[src/rtl/sm_to_fp_encoder_pkg.sv]
// rtl/sm_to_fp_encoder_pkg.sv - shared types and constants for the sign-magnitude to float encoder
//
// Purpose: state encoding, field widths and special codes shared by the
//          encoder top and its rounding sub-module.
// Ports:   none (package).
package sm_to_fp_encoder_pkg;

  localparam int M_W = 11;  // magnitude width
  localparam int E_W = 3;   // exponent width
  localparam int F_W = 4;   // significand width

  localparam logic [E_W-1:0] EXP_MAX = 3'd7;
  localparam logic [F_W-1:0] F_SAT   = 4'b1111;  // top code significand
  localparam logic [F_W-1:0] F_WRAP  = 4'b1000;  // significand after a carry out

  typedef enum logic [1:0] {
    ST_IDLE  = 2'd0,
    ST_NORM  = 2'd1,
    ST_ROUND = 2'd2,
    ST_OUT   = 2'd3
  } state_t;

endpackage

[src/rtl/sm_to_fp_encoder_fp_round.sv]
// rtl/sm_to_fp_encoder_fp_round.sv - combinational round-half-up with carry and saturation
//
// Purpose: given the normalised top nibble, the first discarded bit and the
//          current exponent, produce the final exponent and significand.
// Ports:
//   i_f0  in  4  base significand (normalised r[10:7])
//   i_rb  in  1  round bit (normalised r[6])
//   i_e   in  3  exponent after normalisation
//   o_e   out 3  rounded exponent
//   o_f   out 4  rounded significand
module fp_round
  import sm_to_fp_encoder_pkg::*;
(
  input  logic [F_W-1:0] i_f0,
  input  logic           i_rb,
  input  logic [E_W-1:0] i_e,
  output logic [E_W-1:0] o_e,
  output logic [F_W-1:0] o_f
);

  logic [F_W:0] w_sum;

  assign w_sum = {1'b0, i_f0} + {{F_W{1'b0}}, i_rb};

  always_comb begin
    o_e = i_e;
    o_f = w_sum[F_W-1:0];
    // A carry out of the nibble renormalises by one position; at the
    // largest exponent there is no room, so clamp to the top code instead.
    if (w_sum[F_W]) begin
      if (i_e == EXP_MAX) begin
        o_e = EXP_MAX;
        o_f = F_SAT;
      end else begin
        o_e = i_e + 3'd1;
        o_f = F_WRAP;
      end
    end
  end

endmodule

[src/rtl/sm_to_fp_encoder.sv]
// rtl/sm_to_fp_encoder.sv - iterative sign-magnitude to 8-bit float encoder
//
// Purpose: accepts an 11-bit sign-magnitude value and produces the code
//          {S, E[2:0], F[3:0]} with value F * 2^E. Normalisation shifts one
//          bit per cycle, rounding is half-up with saturation at the top code.
// Ports:
//   clk        in  1   system clock, rising edge
//   rst        in  1   synchronous active-high reset
//   in_valid   in  1   upstream presents s/m
//   in_ready   out 1   high only while idle
//   s          in  1   input sign
//   m          in  11  input magnitude
//   out_valid  out 1   out_* hold a valid code
//   out_ready  in  1   downstream consumes the result
//   out_s      out 1   result sign
//   out_e      out 3   result exponent
//   out_f      out 4   result significand
module sm_to_fp_encoder
  import sm_to_fp_encoder_pkg::*;
(
  input  logic           clk,
  input  logic           rst,
  input  logic           in_valid,
  output logic           in_ready,
  input  logic           s,
  input  logic [M_W-1:0] m,
  output logic           out_valid,
  input  logic           out_ready,
  output logic           out_s,
  output logic [E_W-1:0] out_e,
  output logic [F_W-1:0] out_f
);

  state_t         r_state;
  logic [M_W-1:0] r_r;
  logic [E_W-1:0] r_e;
  logic           r_sg;
  logic           r_in_ready;

  logic [E_W-1:0] w_e;
  logic [F_W-1:0] w_f;

  assign in_ready = r_in_ready;

  fp_round u_fp_round (
    .i_f0 (r_r[M_W-1:M_W-F_W]),
    .i_rb (r_r[M_W-F_W-1]),
    .i_e  (r_e),
    .o_e  (w_e),
    .o_f  (w_f)
  );

  always_ff @(posedge clk) begin
    if (rst) begin
      r_state    <= ST_IDLE;
      r_in_ready <= 1'b1;
      r_r        <= '0;
      r_e        <= '0;
      r_sg       <= 1'b0;
      out_valid  <= 1'b0;
      out_s      <= 1'b0;
      out_e      <= '0;
      out_f      <= '0;
    end else begin
      case (r_state)
        ST_IDLE: begin
          if (in_valid) begin
            r_r        <= m;
            r_sg       <= s;
            r_e        <= EXP_MAX;
            r_in_ready <= 1'b0;
            r_state    <= ST_NORM;
          end
        end
        ST_NORM: begin
          // Stop once the leading one reaches the top, or when the exponent
          // bottoms out; small values then keep m[3:0] in r[10:7] unrounded.
          if (r_r[M_W-1] || (r_e == '0)) begin
            r_state <= ST_ROUND;
          end else begin
            r_r <= r_r << 1;
            r_e <= r_e - 3'd1;
          end
        end
        ST_ROUND: begin
          out_s     <= r_sg;
          out_e     <= w_e;
          out_f     <= w_f;
          out_valid <= 1'b1;
          r_state   <= ST_OUT;
        end
        ST_OUT: begin
          if (out_ready) begin
            out_valid  <= 1'b0;
            r_in_ready <= 1'b1;
            r_state    <= ST_IDLE;
          end
        end
        default: begin
          r_state    <= ST_IDLE;
          r_in_ready <= 1'b1;
          out_valid  <= 1'b0;
        end
      endcase
    end
  end

endmodule

[config.mk]
export PLATFORM = ihp-sg13g2
export DESIGN_NAME = sm_to_fp_encoder
export DESIGN_NICKNAME = d
export VERILOG_FILES = /design/src/rtl/sm_to_fp_encoder_pkg.sv /design/src/rtl/sm_to_fp_encoder_fp_round.sv /design/src/rtl/sm_to_fp_encoder.sv
export SDC_FILE = /design/constraint.sdc
export NUM_CORES = 1
export LEC_CHECK = 0
export ABC_AREA = 0
export BUFFER_PORTS_ARGS = -buffer_cell sg13g2_buf_2
export CORE_MARGIN = 25
export CORE_UTILIZATION = 50
export CTS_CLUSTER_SIZE = 4
export DETAILED_ROUTE_END_ITERATION = 12
export MAX_ROUTING_LAYER = Metal4
export PLACE_DENSITY = 0.73
export SYNTH_ARGS = -nofsm -noshare
export SYNTH_HDL_FRONTEND = slang
export SYNTH_HIERARCHICAL = 1
export SYNTH_SLANG_ARGS = --single-unit
[constraint.sdc]
create_clock -name clk -period 0.94 [get_ports clk]
set_input_delay 0.188 -clock clk [delete_from_list [all_inputs] [get_ports clk]]
set_output_delay 0.188 -clock clk [all_outputs]
set_load 0.05 [all_outputs]
==> flow_metrics.tcl, run 1 <==
set metrics [dict create \
    outcome "completed" \
    path_class "reg -> reg" \
    synth_comb_area_leader "simple AND/OR/NAND/NOR gates" \
    crit_fanout 6 \
    fin_tns_setup_ns 0 \
    die_w_um 123.8 \
    synthSimpleGateAreaFrac_pct 29.05 \
    syn_to_final_growth_pct 27.85 \
    ys_seq_area_share_pct 48.57 \
    finalNetCount 264 \
    final_cell_mix "buf_2, tiehi, nand2_1" \
    wl_per_cell_um 20.60 \
    cts_inserted_buffers 5 \
    netlist_instances 165 \
    p_sw_share_pct 24.67 \
    total_power_mw 3.183 \
    ios 26 \
    crit_path_end_kind "flop" \
    start_util_pct 51.97 \
    yosysWarnings 4 \
    p_comb_share_pct 27.9 \
    antennaDiodeCount 0 \
    p_switching_uw 785.3 \
    synth_area_per_cell_um2 16.51 \
    drive_above_1_share_pct 26.72 \
    place_hpwl_um 4059 \
    totalWireLength_um 5088 \
    drv_fanout 0 \
    drtAntennaViolNets 0 \
    dieHeight_um 123.8 \
    clock_path_buffers 2 \
    n_tap_cell 0 \
    grt_pass1_vias 1329 \
    rsz0062_at_grt "true" \
    period_needed_ns 0.9255 \
    io_buffers 25 \
    power.share.sequential_pct 58.3 \
    place_congestion 0.5687 \
    maxCapViolCount 0 \
    p_leak_nw 127.2 \
    synth_compound_area_share_pct 13.52 \
    slew_headroom_pct 92.07 \
    finalSetupViolations 0 \
    drtIter0Drc 93 \
    finalHoldViolCount 0 \
    ir_drop_v 0.007029 \
    dp_worst_setup_slack_ns -0.05054 \
    core_um2 5240 \
    ys_types 28 \
    drc 0 \
    num_rows 19 \
    cts_htree_levels 2 \
    cts_hold_buf 0 \
    synth_xor_area_share_pct 1.066 \
    cts_tree "built" \
    via_count 1378 \
    vias_per_cell 5.579 \
    grt_first_pass_wirelength_um 8085 \
    grt_max_degree 9 \
    power.density_nw_per_um2 914.3 \
    drv_slew 0 \
    synth_area_um2 2723 \
    p_int_mw 2.398 \
    yosys_register_bits 27 \
    tightest_slew_ns 0.1988 \
    stdcell_area_um2 3482 \
    grt_usage_pct 6.401 \
    min_period_over_period_pct 98.45 \
    cts_root_buffer "buf_4" \
    placed_area_um2 3339 \
    antenna_found_initial 0 \
    fmax_mhz 1081 \
    p_clk_share_pct 13.8 \
    cp_data_arrival_time_ns 1.00 \
    gr-total-overflow 0 \
    dr.pass1.iters 4 \
    final_common_cell "buf_2" \
    finalClockSkew_ns 0.004784 \
    hold_class "in -> reg" \
    die_area_um2 15330 \
    cp.required_ns 1.02 \
    worstSkewPairLatency_ns 0.20 \
    clkTransAtPathRegs_ns 0.05 \
    setup.worst_path.start_class "flop" \
    synth.area.mux_share_pct 1.999 \
    cts_sinks 27 \
    finalWorstSetupSlack_ns 0.01454 \
]
-- synth_stat cells (all sizes together) --
| cell type | instances | area share, % |
|---|---|---|
| nor3 | 25 | 11 |
| or2 | 1 | 0.33 |
| or3 | 1 | 0.47 |
| nand4 | 1 | 0.40 |
| a221oi | 10 | 5.3 |
| and2 | 9 | 3.0 |
| nand2 | 26 | 6.9 |
| buf | 12 | 5.1 |
| a22oi | 1 | 0.40 |
| o21ai | 4 | 1.3 |
| and3 | 2 | 0.93 |
| mux2 | 3 | 2.0 |
| dfrbpq | 27 | 49 |
| nor2b | 4 | 1.3 |
| nand2b | 5 | 1.9 |
| xnor2 | 2 | 1.1 |
| inv | 2 | 0.40 |
| a21oi | 18 | 6.0 |
| tiehi | 1 | 0.27 |
| a21o | 1 | 0.47 |
| nand3 | 4 | 1.3 |
| nor2 | 6 | 1.7 |
-- kinds of logic after synthesis --
| logic type | count (synthesis) |
|---|---|
| AND/OR/NAND/NOR | 84 |
| AO/OA/AOI/OAI | 34 |
| flip-flops | 27 |
| buffers and inverters | 14 |
| multiplexers | 3 |
| XOR/XNOR | 2 |
| other | 1 |
-- metal layers --
metal	track usage [%]	wire length (um)	share of wire, %
Metal4	0	192	3.8
Metal3	6.450	2072	41
Metal5	-	0	0
Metal2	12.74	2824	56
-- flip-flops by register name, indices dropped and copies added (netlist names), 2 cells and up --
signal	count
out_e	3
out_f	4
r_e	3
r_state	2
r_r	11
-- cell type report --
| class | instances | area [um^2] |
|---|---|---|
| clock buffer | 5 | 72.58 |
| tie | 27 | 196.0 |
| clock inverter | 1 | 5.443 |
| fill | 275 | 1758 |
| timing repair buffer | 62 | 602.4 |
| inverter | 2 | 10.89 |
| multi-input combinational | 123 | 1263 |
| sequential | 27 | 1332 |
-- metrics by stage --
| step | hold slack (ns) | utilization, % | instances |
|---|---|---|---|
| finish | 0.1600 | 66.45 | 247 |
| global route | 0.1463 | 66.45 | 247 |
| CTS | 0.1536 | 65.51 | 244 |
| global placement | 0.2838 | 63.71 | 237 |
| floorplan | 0.2733 | - | 191 |
| detailed placement | 0.2873 | 63.71 | 237 |
-- worst paths after layout --
path / from / to / slack (ns) / cells after the start
setup / recovery: r_state[1]$_SDFFE_PP0P_ / r_r[6]$_SDFFE_PP0P_ / 0.01 / 5
hold reg to reg: out_e[2]$_SDFFE_PP0P_ / out_e[2]$_SDFFE_PP0P_ / 0.30 / 2
hold / removal: s / r_sg$_SDFFE_PP0P_ / 0.16 / 3
setup reg to reg: r_state[1]$_SDFFE_PP0P_ / r_r[6]$_SDFFE_PP0P_ / 0.01 / 5
-- critical path: stages (launching register included) --
cell and delay, ns:
dfrbpq_2 0.19, nand2b_2 0.13, or3_1 0.15, buf_2 0.11, a221oi_1 0.17, nor3_2 0.06
-- power groups by stage --
stage	Combinational [mW]	Sequential (mW)	Clock (mW)
floorplan	0.490	1.93	0
global placement	0.828	1.86	0
detailed placement	0.846	1.87	0
CTS	0.855	1.85	0.459
global route	0.969	1.87	0.499
finish	0.889	1.86	0.438
-- timing repair --
item / in CTS / in global routing
pin swaps: 3 / 6
endpoints found under the setup margin: 10 / 17
setup buffers: 1 / 3
resized for setup: 2 / 11
Note: power is estimated with default switching activity, not from simulation.
==> run 2, diff against run 1 <==
Settings changed: CELL_PAD_IN_SITES_DETAIL_PLACEMENT set to 2, CELL_PAD_IN_SITES_GLOBAL_PLACEMENT set to 2, CORE_ASPECT_RATIO set to 1.75, CORE_UTILIZATION 50 to 34, PLACE_DENSITY 0.73 to 0.74.
==> run 2 against run 1 <==
  * The run now ends with negative setup slack unresolved
  * Global-route usage rose by 0.14 points
  * Clock skew rose by 0.0060 ns
  * Utilization fell by 20 points
  * Clock power rose by 8.2%
  * Total power rose by 3.6%
  * Sequential power barely moved
  * Count of clock-buffer cells in the layout did not move
  * Cell count rose by 2.4%
  * Non-clock buffer count rose by 6
  * Combinational power rose by 9.6%
  * Register-to-register slack got worse by 0.08 ns
  * Setup slack got worse by 0.080 ns
  * Critical path type unchanged
  * Critical endpoint unchanged
  * Highest routed layer unchanged
==> flow_metrics.tcl, run 2 (synthesis results as in run 1) <==
set metrics [dict create \
    reg_top3 "r_r (11), out_f (4)" \
    cp_data_arrival_time_ns 1.09 \
    start_util_pct 35.74 \
    ir_drop_v 0.01113 \
    grt_usage_pct 6.544 \
    cts_inserted_buffers 5 \
    cp.required_ns 1.02 \
    crit_path_end_kind "flop" \
    wl_per_cell_um 26.33 \
    metal2_length_um 4374 \
    gr-total-overflow 0 \
    grt_first_pass_wirelength_um 10180 \
    grt_pass1_vias 1459 \
    die_area_um2 19810 \
    regMostFlops "r_r" \
    path_class "reg -> reg" \
    total_power_mw 3.298 \
    finalHoldViolCount 0 \
    rsz0062_at_grt "true" \
    routed-wl-metal4_um 78 \
    num_rows 30 \
    drv_slew 0 \
    crit_family "simple AND/OR/NAND/NOR gates" \
    final_cell_mix "buf_2, tiehi, buf_1" \
    core_um2 7620 \
    drive_above_1_share_pct 26.88 \
    grt_max_degree 9 \
    io_buffers 25 \
    cts_htree_levels 2 \
    dr_wl_metal3_um 2209 \
    maxCapViolCount 0 \
    finalSetupViolations 12 \
    tightest_slew_ns 0.2021 \
    slew_headroom_pct 91.94 \
    largest_reg_flops 11 \
    via_count 1389 \
    regArea_um2 1328 \
    fin_tns_setup_ns -0.4575 \
    power.density_nw_per_um2 925.0 \
    finalNetCount 270 \
    vias_per_cell 5.490 \
    fmax_mhz 994.5 \
    outcome "finished with violations" \
    dp_worst_setup_slack_ns -0.06786 \
    place_hpwl_um 5077 \
    worstPathCellList "nand2b_2 > or2_1 > buf_4 > a221oi_1 > nor3_2" \
    final_common_cell "buf_2" \
    place_congestion 0.5852 \
    drtAntennaViolNets 0 \
    cts_tree "built" \
    crit_path_max_incr_delay_ns 0.22 \
    ios 26 \
    dieHeight_um 168.4 \
    whs_ns 0.1633 \
    drtIter0Drc 63 \
    path_buf_inv 1 \
    finalWorstSetupSlack_ns -0.06555 \
    n_tap_cell 0 \
    finalClockSkew_ns 0.01082 \
    cts_root_buffer "buf_4" \
    drv_fanout 0 \
    crit_fanout 7 \
    drc 0 \
    totalWireLength_um 6662 \
    min_period_over_period_pct 107.0 \
    violations "negative setup slack" \
    dr.pass1.iters 4 \
    setup.worst_path.start_class "flop" \
    final_util_pct 46.79 \
    clkTransAtPathRegs_ns 0.06 \
    antennaDiodeCount 0 \
    cts_hold_buf 0 \
    period_needed_ns 1.006 \
    hold_class "in -> reg" \
    fill_cells 534 \
    p_leak_nw 261.4 \
    die_w_um 117.7 \
    crit_path_top_delay_cell "dfrbpq_2" \
    clock_path_buffers 2 \
    antenna_found_initial 0 \
    multiInputGateArea_um2 1281 \
    cts_sinks 27 \
    syn_to_final_growth_pct 30.91 \
    worstSkewPairLatency_ns 0.21 \
]
## run 2: cell count changes in the layout (fill, tap and decap cells not counted), moves of 2 or more
cell and delta:
dfrbpq_1 +2, buf_4 +2, dfrbpq_2 -2, buf_2 -3, buf_1 +6
## run 2: worst paths after layout
kind / start / end / slack, ns / cells after the start
setup / recovery: r_state[0]$_SDFFE_PP0P_ / r_r[6]$_SDFFE_PP0P_ / -0.07 / 5
hold / removal: s / r_sg$_SDFFE_PP0P_ / 0.16 / 3
setup reg to reg: r_state[0]$_SDFFE_PP0P_ / r_r[6]$_SDFFE_PP0P_ / -0.07 / 5
hold reg to reg: out_e[2]$_SDFFE_PP0P_ / out_e[2]$_SDFFE_PP0P_ / 0.30 / 2
## run 2: metal layers
metal / share of wire [%] / track usage, %
Metal2: 66 / 14.10
Metal3: 33 / 5.643
Metal4: 1.2 / 0.1651
Metal5: 0 / -
## run 2: repair_timing
item	in CTS	in global routing
setup endpoints to repair	15	24
setup buffers	4	5
resized for setup	6	16
pin swaps	9	11
## run 2: cell type report
cell class	count	share of cell area (%)
clock buffer	5	2.036
clock inverter	1	0.1527
inverter	2	0.3053
multi-input combinational	123	35.93
sequential	27	37.25
tie	27	5.496
timing repair buffer	68	18.83
## run 2: power by group
| group | internal [mW] | total, mW | switching (mW) |
|---|---|---|---|
| sequential | 1.78 | 1.85 | 0.0692 |
| combinational | 0.437 | 0.974 | 0.537 |
| clock | 0.201 | 0.474 | 0.272 |
| total | 2.42 | 3.30 | 0.879 |
## run 2: through the flow
step | area (um^2) | std cells
3_3_place_gp | 3326 | 239
2_1_floorplan | 2912 | 191
6_report | 3565 | 253
4_1_cts | 3453 | 249
5_1_grt | 3565 | 253
3_5_place_dp | 3326 | 239
## run 2: tightest hold or removal path, delay by kind of cell
family                 cells  cell delay [ns]
and+or+nand+nor            1             0.03
AOI/OAI and AO/OA          1             0.04
buffers and inverters      1             0.06
==> run 3, diff against run 2 <==
Settings changed: ABC_AREA 0 to 1, CORE_UTILIZATION 34 to 32, PLACE_DENSITY 0.74 to 0.75.
==> run 3 against run 2 <==
  * The flow still finishes with violations (negative setup slack)
  * Synthesized cell count is 24% higher
  * Hold slack got worse by 0.031 ns
  * Flip-flop and latch count stayed put
  * Setup slack better by 0.054 ns
  * Utilization fell by 2.2 points
  * First-iteration DRC count is 19% lower
  * Global-route usage fell by 0.51 points
  * Register-to-register slack improved by 0.05 ns
  * Cell count increased by 18%
  * Die area rose by 4.5%
  * Via count grew 0.79%
  * Synthesized area up 0.80%
  * Critical endpoint is now r_e[1]$_SDFFE_PP0P_
  * Largest cell class unchanged
==> flow_metrics.tcl, run 3 <==
set metrics [dict create \
    finalHoldViolCount 0 \
    final_cell_mix "buf_1, inv_1, buf_2" \
    totalWireLength_um 6040 \
    clock_path_buffers 2 \
    metal2_length_um 3970 \
    finalNetCount 313 \
    yosysWarnings 4 \
    ir_drop_v 0.01130 \
    fin_tns_setup_ns -0.05340 \
    routed-wl-metal4_um 0 \
    clkTransAtPathRegs_ns 0.06 \
    cts_sinks 27 \
    maxCapViolCount 0 \
    gr-total-overflow 0 \
    grt_pass1_vias 1539 \
    drtIter0Drc 51 \
    dieHeight_um 172.5 \
    crit_path_top_delay_cell "dfrbpq_2" \
    total_power_mw 3.413 \
    io_buffers 25 \
    cpMostUsedCell "nand2_2" \
    synth_area_per_cell_um2 13.46 \
    setup.worst_path.start_class "flop" \
    die_w_um 120.0 \
    cts_inserted_buffers 5 \
    antennaDiodeCount 0 \
    grt_first_pass_wirelength_um 9770 \
    rr_startpoint "r_state[0]$_SDFFE_PP0P_" \
    largest_reg_flops 11 \
    dp_worst_setup_slack_ns -0.02575 \
    path_class "reg -> reg" \
    period_needed_ns 0.9516 \
    ys_seq_area_share_pct 48.18 \
    synth.most_common_cell "nor2_1" \
    crit_fanout 7 \
    whs_ns 0.1321 \
    cts_hold_buf 0 \
    cp.required_ns 1.04 \
    yosysTopAreaCellShare_pct 48.18 \
    drv_fanout 0 \
    cts_root_buffer "buf_4" \
    vias_per_cell 4.698 \
    n_tap_cell 0 \
    worstSetupEndpoint "r_e[1]$_SDFFE_PP0P_" \
    r2r_cells 8 \
    finalSetupViolations 6 \
    hold_class "in -> reg" \
    antenna_found_initial 0 \
    worstPathCellList "inv_4 > nor2_2 > nand3_1 > nand2_2 > buf_2 > nand2_2 > nand2_2 > nor2_2" \
    drv_slew 0 \
    tightest_slew_ns 0.1817 \
    wl_per_cell_um 20.27 \
    reg_top3 "r_r (11), out_f (4)" \
    cp_data_arrival_time_ns 1.05 \
    slew_headroom_pct 92.75 \
    yosys-top-cells-count "nor2_1, inv_1, nand2_1" \
    cts_htree_levels 2 \
    r2r-end "r_e[1]$_SDFFE_PP0P_" \
    final_util_pct 44.57 \
    synth-main-ff-cell "dfrbpq_1" \
    netlist_instances 204 \
    final_common_cell "buf_1" \
    start_util_pct 32.83 \
    crit_path_end_kind "flop" \
    die_area_um2 20710 \
    core_um2 8361 \
    dr.pass1.iters 4 \
    syn_to_final_growth_pct 35.76 \
    violations "negative setup slack" \
    via_count 1400 \
    power.density_nw_per_um2 915.7 \
    place_hpwl_um 4727 \
    crit_path_max_incr_delay_ns 0.21 \
    drive_above_1_share_pct 31.21 \
    place_congestion 0.5833 \
    cts_tree "built" \
    grt_max_degree 9 \
    drc 0 \
    fmax_mhz 1051 \
    yosys_register_bits 27 \
    yosys-top-cells-area "dfrbpq_1, nor2_1, a21oi_1" \
    regMostFlops "r_r" \
    critPathLaunch "r_state[0]$_SDFFE_PP0P_" \
    drtAntennaViolNets 0 \
    ys_types 21 \
    min_period_over_period_pct 101.2 \
    finalWorstSetupSlack_ns -0.01161 \
    rsz0062_at_grt "true" \
    grt_usage_pct 6.029 \
    r2r_slack_ns -0.01 \
    finalClockSkew_ns 0.006422 \
    synth_area_um2 2745 \
    dr_wl_metal3_um 2069 \
    num_rows 32 \
    p_leak_nw 293.4 \
    synth_top_area_cell "dfrbpq_1" \
    outcome "finished with violations" \
    ios 26 \
    worstSkewPairLatency_ns 0.20 \
]
==> run 3: what timing repair did <==
item	4_1_cts	5_1_grt
pin swaps	4	15
setup endpoints to repair	11	25
endpoints found under the hold margin	0	0
resized for setup	5	42
setup buffers	4	8
==> run 3: how the worst min path moves through the flow <==
stage	from	to	slack, ns	cells past startpoint
global route	rst	r_r[10]$_SDFFE_PP0P_	0.12	2
detailed placement	r_sg$_SDFFE_PP0P_	out_s$_SDFFE_PP0P_	0.29	2
CTS	rst	out_valid$_SDFFE_PP0P_	0.12	2
finish	rst	r_r[10]$_SDFFE_PP0P_	0.13	2
floorplan	rst	out_valid$_SDFFE_PP0P_	0.24	1
global placement	r_sg$_SDFFE_PP0P_	r_sg$_SDFFE_PP0P_	0.29	2
==> run 3: per-layer routing <==
layer   share of wire, %  global-route usage, %  vias up
Metal3                34                  5.289        0
Metal5                 0                      -        -
Metal1                 -                      -      817
Metal2                66                  13.04      583
Metal4                 0                      0        0
==> run 3: logic make-up after synthesis <==
logic type / share of synthesized area (%)
flops: 48.18
other cells: 0.2644
buf+inv: 10.31
compound gates: 14.21
simple gates: 27.03
==> run 3: worst max-delay path: cells and delay by family (launching register included) <==
family / cells / cell delay [ns]
flops: 1 / 0.21
simple gates: 6 / 0.48
buf+inv: 2 / 0.16
==> run 3: final cells by class <==
type                    instances  area, um^2
multi-input cells             135        1252
tie cells                      27       196.0
clock buffers                   7       87.09
fillers                       606        4634
clock inverters                 1       5.443
flip-flops and latches         27        1335
repair buffers                 66       645.9
inverters                      35       205.0
==> run 3: where the power goes <==
group / switching (mW) / internal [mW] / total, mW
clock: 0.270 / 0.224 / 0.495
sequential: 0.0729 / 1.83 / 1.90
combinational: 0.604 / 0.415 / 1.02
total: 0.947 / 2.47 / 3.41
==> run 3: stage by stage <==
stage                     instances  cell area [um^2]
after detailed placement        279              3366
after CTS                       291              3513
after global routing            298              3727
final                           298              3727
after global placement          279              3366
after floorplan                 230              2936
